[config.mk]
export PLATFORM = asap7
export DESIGN_NAME = toggle_rx
export DESIGN_NICKNAME = d
export VERILOG_FILES = /design/src/rtl/toggle_rx_pkg.sv /design/src/rtl/tgl_sync.sv /design/src/rtl/toggle_rx.sv
export SDC_FILE = /design/constraint.sdc
export NUM_CORES = 1
export LEC_CHECK = 0
export BUFFER_PORTS_ARGS = -buffer_cell BUFx2_ASAP7_75t_R
export CELL_PAD_IN_SITES_DETAIL_PLACEMENT = 1
export CELL_PAD_IN_SITES_GLOBAL_PLACEMENT = 1
export CORE_ASPECT_RATIO = 1.25
export CORE_MARGIN = 0.75
export CORE_UTILIZATION = 33
export CORNER = TC
export CTS_CLUSTER_DIAMETER = 20
export DETAILED_ROUTE_END_ITERATION = 6
export PLACE_DENSITY = 0.86
export RECOVER_POWER = 25
export SLEW_MARGIN = 20
export SYNTH_ARGS = -nofsm -noshare
export SYNTH_HDL_FRONTEND = slang
export SYNTH_SLANG_ARGS = --single-unit
[constraint.sdc]
# times in ps, capacitances in fF
create_clock -name clk -period 198 [get_ports clk]
set_input_delay 29.7 -clock clk [delete_from_list [all_inputs] [get_ports clk]]
set_output_delay 29.7 -clock clk [all_outputs]
set_load 1 [all_outputs]
[src/rtl/toggle_rx_pkg.sv]
// Shared types and default sizes for toggle receivers.
package toggle_rx_pkg;

   localparam int SYNC_STAGES_DEF = 2;
   localparam int DATA_W_DEF      = 8;
   localparam int CNT_W_DEF       = 16;

   typedef enum logic {
      IDLE = 1'b0,
      FULL = 1'b1
   } state_t;

endpackage

[src/rtl/tgl_sync.sv]
// Multi-flop synchronizer for a single asynchronous toggle line.
module tgl_sync #(
   parameter int STAGES = 2
) (
   input  logic clk,
   input  logic rst_n,
   input  logic async_in,
   output logic sync_out
);

   logic [STAGES-1:0] chain;

   always_ff @(posedge clk or negedge rst_n) begin
      if (!rst_n) begin
         chain <= '0;
      end else begin
         chain <= {chain[STAGES-2:0], async_in};
      end
   end

   assign sync_out = chain[STAGES-1];

endmodule

[src/rtl/toggle_rx.sv]
// Two-phase toggle receiver with valid/ready output and toggle acknowledge.
// Optional saturating event counter enabled by defining TOGGLE_RX_EVCNT_EN.
module toggle_rx
   import toggle_rx_pkg::*;
#(
   parameter int SYNC_STAGES = SYNC_STAGES_DEF,
   parameter int DATA_W      = DATA_W_DEF,
   parameter int CNT_W       = CNT_W_DEF
) (
   input  logic              clk,
   input  logic              rst_n,
   input  logic              req_t,
   input  logic [DATA_W-1:0] din,
   input  logic              ready,
   input  logic              clr_ovr,
   output logic              ack_t,
   output logic [DATA_W-1:0] dout,
   output logic              valid,
   output logic              ovr,
   output logic [CNT_W-1:0]  evcnt
);

   state_t state_q;
   state_t state_d;
   logic   req_s;
   logic   req_d;
   logic   req_edge;
   logic   capture;
   logic   consume;
   logic   overrun;

   tgl_sync #(
      .STAGES (SYNC_STAGES)
   ) u_sync (
      .clk      (clk),
      .rst_n    (rst_n),
      .async_in (req_t),
      .sync_out (req_s)
   );

   assign req_edge = req_s ^ req_d;

   always_ff @(posedge clk or negedge rst_n) begin
      if (!rst_n) begin
         state_q <= IDLE;
      end else begin
         state_q <= state_d;
      end
   end

   // An edge seen while a word is still held is dropped and flagged; the held word may still be consumed.
   always_comb begin
      state_d = state_q;
      capture = 1'b0;
      consume = 1'b0;
      overrun = 1'b0;
      case (state_q)
         IDLE: begin
            if (req_edge) begin
               capture = 1'b1;
               state_d = FULL;
            end
         end
         FULL: begin
            if (ready) begin
               consume = 1'b1;
               state_d = IDLE;
            end
            if (req_edge) begin
               overrun = 1'b1;
            end
         end
         default: state_d = IDLE;
      endcase
   end

   assign valid = (state_q == FULL);

   always_ff @(posedge clk or negedge rst_n) begin
      if (!rst_n) begin
         req_d <= 1'b0;
         dout  <= '0;
         ack_t <= 1'b0;
         ovr   <= 1'b0;
      end else begin
         req_d <= req_s;
         if (capture) begin
            dout <= din;
         end
         if (consume) begin
            ack_t <= ~ack_t;
         end
         if (overrun) begin
            ovr <= 1'b1;
         end else if (clr_ovr) begin
            ovr <= 1'b0;
         end
      end
   end

`ifdef TOGGLE_RX_EVCNT_EN
   logic [CNT_W-1:0] cnt_q;

   always_ff @(posedge clk or negedge rst_n) begin
      if (!rst_n) begin
         cnt_q <= '0;
      end else if (consume && (cnt_q != '1)) begin
         cnt_q <= cnt_q + CNT_W'(1);
      end
   end

   assign evcnt = cnt_q;
`else
   assign evcnt = '0;
`endif

endmodule

==> results of run 1 <==
-- layout make-up --
| cell class | instances | area, um2 |
|---|---|---|
| fill | 217 | 15.24 |
| sequential | 14 | 5.307 |
| multi-input combinational | 22 | 2.333 |
| timing repair buffer | 30 | 2.245 |
| tie | 30 | 1.312 |
| tap | 44 | 1.283 |
| inverter | 14 | 0.6124 |
| clock buffer | 3 | 0.2187 |
-- power by group --
group / leakage [nW] / switching, W / internal [W]
sequential: 2.44 / 0.00000985 / 0.000107
clock: 0.205 / 0.0000238 / 0.0000157
combinational: 4.65 / 0.0000479 / 0.0000575
-- per-stage QoR --
| stage | total power [W] | cell area (um2) | util, % |
|---|---|---|---|
| CTS | 0.0002616 | 13.22 | 46.32 |
| finish | 0.0002615 | 13.31 | 46.63 |
| detailed placement | 0.0002226 | 12.79 | 44.79 |
| global route | 0.0002738 | 13.31 | 46.63 |
| global placement | 0.0002195 | 12.79 | 44.79 |
| floorplan | 0.0001852 | 10.80 | - |
-- path summary, 6_finish.rpt --
kind / start / end / slack (ps) / cells after the start
hold / removal: rst_n / dout[3] / 5 / 2
setup reg to reg: u_sync.chain[1] / dout[5] / 15 / 3
max in group asynchronous: rst_n / u_sync.chain[0] / 174 / 2
min in group clk: req_t / u_sync.chain[0] / 5 / 2
setup / recovery: u_sync.chain[1] / dout[5] / 15 / 3
hold reg to reg: u_sync.chain[0] / u_sync.chain[1] / 48 / 1
-- kinds of logic after synthesis --
kind of cell / Yosys count
AND/OR/NAND/NOR: 10
XOR/XNOR: 2
buffers and inverters: 31
other: 2
flip-flops: 14
AO/OA/AOI/OAI: 10
-- sequential cells by signal (all words and copies together) (netlist names) --
name / cells
dout: 8
ovr: 1
u_sync.chain: 2
req_d: 1
ack_t: 1
valid: 1
-- worst reg2reg max path, stage delays in order (launching register included) --
cell and delay, ps:
DFFASRHQNx1 65, XOR2x2 47, NAND2x2 28, AO21x2 27
-- synthesized netlist by cell type --
cell type / number
BUFx2: 17
DFFASRHQNx1: 14
INVx1: 14
AND3x1: 8
AO21x2: 8
AND2x2: 1
AOI21x1: 1
NAND2x2: 1
OAI22x1: 1
TIEHIx1: 1
TIELOx1: 1
XNOR2x2: 1
XOR2x2: 1
-- repair_timing --
item	CTS	global route
hold buffers	3	0
endpoints found under the hold margin	16	0
setup buffers	0	1
endpoints found under the setup margin	0	1
-- metal layers --
layer  share of wire [%]  wire length [um]  up-vias  global-route usage (%)
M7                     0                 0        -                       0
M6                     0                 0        0                       0
M5                   6.5                12        0                   2.703
M4                    11                20       18                   2.700
M3                    48                89       48                   10.49
M2                    33                61      337                   9.459
M1                     -                 -      251                       -
==> impl_metrics.ini, run 1 <==
[run_status]
status = finished clean

[setup_path]
critical_path_class = flip-flop to flip-flop
cp-end-kind = flip-flop
path_cells = XOR2x2, NAND2x2, AO21x2
cp-start-kind = flip-flop
critPathArrivalTime_ps = 207
cp_top_family = flip-flops
required_ps = 222
path_buf_inv = 0
critPathMaxStageDelay_ps = 65
cp_slowest_cell = DFFASRHQNx1
worstPathMaxFanout = 10

[cts]
cts_resized = 0
numCtsBuffers = 3
insertion_delay_ps = 40
cts_root_buf = BUFx2
cts_sinks = 14
path_clk_slew_ps = 23
cts.path.max_buffers = 2
tritoncts = done
h-tree-depth = 1

[logic_synthesis]
synthSimpleGateAreaFrac_pct = 9.741
synthCells = 69
synth_top_area_share_pct = 55.40
synthXorXnorAreaFrac_pct = 3.349
yosys-top-cells-area = DFFASRHQNx1 55%, BUFx2 13%, AO21x2 8.5%
yosysWarningCount = 1
synth_compound_area_share_pct = 11.26
synth-seq-cells = 14
synth_top_area_cell = DFFASRHQNx1
syn_area_per_cell_um2 = 0.1388
synthAdderAreaFrac_pct = 0
syn_area_um2 = 9.579
synth_comb_area_leader = buffers and inverters
ys_seq_area_share_pct = 55.40
synthDistinctLibCells = 13

[die]
fp.dieW_um = 6.318
design.die.area_um2 = 47.53
io_pins = 40
start_util_pct = 33.55
core-area_um2 = 28.55
rows = 22
die_h_um = 7.523

[sta]
post-route-min-period_ps = 183.1
worstMarginPinSlew_ps = 61.44
holdWs_ps = 4.577
fin_ws_ps = 14.93
fmaxAchievable_ghz = 5.462
tns_ps = 0
finalHoldViolCount = 0
grt_setup_unrepaired = no
setup_viol_count_final = 0
fin_crit_sh_pct = 92.46
slew_viol_final = 0
skew_ps = 2.614
slew_headroom_pct = 80.80

[global_route]
grt_pass1_vias = 757
track_usage_pct = 5.170
overflow = 0
grt_pass1_wl_um = 317
grt_max_degree = 15

[layout]
syn_to_final_growth_pct = 38.97
layout_common_cells = 29 x BUFx2, 16 x TIELOx1, 14 x INVx1, 14 x DFFASRHQNx1, 14 x TIEHIx1
layout_commonest_cell = BUFx2
nets = 128
drive_gt1_share_pct = 39.82
num_antenna_cells = 0
layout.cells.non_filler = 157

[worst_hold_path]
hp-class = primary input to asynchronous set/reset pin

[place]
hpwl_um = 158.4
dpl.cell_count = 150
pre_cts_slack_ps = 16.34
place_congestion = 0.4624
port_buffers = 23

[detailed_routing]
vias = 654
first_iter_violations = 2
totalWireLength_um = 184
final_antenna_net_count = 0
via_per_inst = 4.166
drc_errors = 0
firstDrtPassIters = 3
wl_per_cell_um = 1.172

[job]
cap_violations = 0

[power]
ir_drop_v = 0.007383
leakage_nw = 7.295
power_density_nw_per_um2 = 19640
No activity file was read; power rests on OpenSTA's default activity.
==> inputs of run 2 (changes only) <==
- BUFFER_PORTS_ARGS: -buffer_cell BUFx2_ASAP7_75t_R -> -buffer_cell BUFx4_ASAP7_75t_R
==> impl_metrics.ini, run 2 (synthesis results as in run 1) <==
[global_route]
grt_pass1_vias = 723
grt_max_degree = 15
track_usage_pct = 4.992
grt_pass1_wl_um = 305
overflow = 0

[sta]
slew_headroom_pct = 81.28
grt_setup_unrepaired = no
setup_viol_count_final = 0
skew_ps = 3.305
fin_crit_sh_pct = 92.29
fmaxAchievable_ghz = 5.473
worstMarginPinSlew_ps = 59.89
finalHoldViolCount = 0
slew_viol_final = 0
tns_ps = 0
post-route-min-period_ps = 182.7

[place]
hpwl_um = 152.8
port_buffers = 23
place_area_um2 = 13.28
place_congestion = 0.4624

[power]
p_switching_w = 0.00008320
sw_frac_of_total_pct = 28.39
p_int_w = 0.0002098
power_w = 0.0002931
power_density_nw_per_um2 = 21000
combPwrFrac_pct = 40.3
p_clk_share_pct = 20.0
seqPwrFrac_pct = 39.7
ir_drop_v = 0.007876
leakage_nw = 8.477

[setup_path]
critical_path_class = flip-flop to flip-flop
critPathArrivalTime_ps = 209
worstPathMaxFanout = 10
required_ps = 224
cp-end-kind = flip-flop
cp-start-kind = flip-flop

[worst_hold_path]
hp-class = primary input to asynchronous set/reset pin

[run_status]
status = finished clean

[die]
die_h_um = 7.523
core-area_um2 = 28.55
io_pins = 40
fp.dieW_um = 6.318
rows = 22
start_util_pct = 33.55
design.die.area_um2 = 47.53

[layout]
layout_commonest_cell = BUFx4
drive_gt1_share_pct = 39.29
largest_reg_flops = 8
n_fill_cell = 210
final_area_um2 = 13.95
nets = 126
top_register = dout
layout_common_cells = 22 x BUFx4, 16 x TIELOx1, 14 x INVx1, 14 x DFFASRHQNx1, 14 x TIEHIx1
syn_to_final_growth_pct = 45.66
reg_top3 = dout x8, u_sync.chain x2
num_antenna_cells = 0

[cts]
cts_sinks = 14
path_clk_slew_ps = 26
cts.path.max_buffers = 2
cts_root_buf = BUFx2
tritoncts = done
cts_resized = 0
h-tree-depth = 1
insertion_delay_ps = 42
numCtsBuffers = 3

[detailed_routing]
first_iter_violations = 4
via_per_inst = 4.058
vias = 633
drc_errors = 0
final_antenna_net_count = 0
wl_per_cell_um = 1.141
firstDrtPassIters = 2
totalWireLength_um = 178

[job]
cap_violations = 0
run 2: final cells by class:
type	instances	area, um2	share of cell area [%]
multi-input cells	22	2.333	16.72
well taps	44	1.283	9.195
clock buffers	4	0.3937	2.821
repair buffers	28	2.712	19.44
tie cells	30	1.312	9.404
flip-flops and latches	14	5.307	38.04
inverters	14	0.6124	4.389
run 2: worst paths after layout:
path,startpoint,end,slack (ps),depth (start not counted)
max in group asynchronous,rst_n,req_d,176,2
setup reg to reg,u_sync.chain[1],dout[6],15,3
hold / removal,rst_n,dout[2],3,2
setup / recovery,u_sync.chain[1],dout[6],15,3
hold reg to reg,u_sync.chain[0],u_sync.chain[1],47,1
min in group clk,req_t,u_sync.chain[0],10,2
run 2: per-layer routing:
layer | vias up | wire (um) | part of all wire (%) | track usage [%]
M7 | - | 0 | 0 | 0
M6 | 0 | 0 | 0 | 0
M5 | 0 | 11 | 6.2 | 2.432
M4 | 18 | 19 | 11 | 3.049
M3 | 46 | 85 | 48 | 10.03
M2 | 321 | 61 | 34 | 9.033
M1 | 248 | - | - | -
run 2: repair_timing:
action	4_1_cts	5_1_grt
hold endpoints to repair	16	0
setup buffers	1	0
hold buffers	3	0
setup endpoints to repair	1	0
run 2: through the flow:
| stage | worst slack, ps | hold slack, ps | std cells | utilization, % |
|---|---|---|---|---|
| after floorplan | 23.53 | 8.537 | 97 | - |
| after global placement | 19.90 | 35.69 | 148 | 46.53 |
| after detailed placement | 16.46 | 36.13 | 148 | 46.53 |
| after CTS | 14.70 | 1.092 | 156 | 48.98 |
| after global routing | 6.670 | 3.386 | 156 | 48.88 |
| final | 15.27 | 2.518 | 156 | 48.88 |
run 2: power groups by stage:
stage	Combinational, W	Clock [W]	Sequential [W]
after floorplan	0.0000671	0	0.000118
after global placement	0.000112	0	0.000120
after detailed placement	0.000114	0	0.000121
after CTS	0.000120	0.0000595	0.000117
after global routing	0.000125	0.0000623	0.000118
final	0.000118	0.0000587	0.000116
run 2: critical path, cell delays in order (launching register included):
cell	delay [ps]
DFFASRHQNx1	66
XOR2x2	47
NAND2x2	27
AO21x2	26
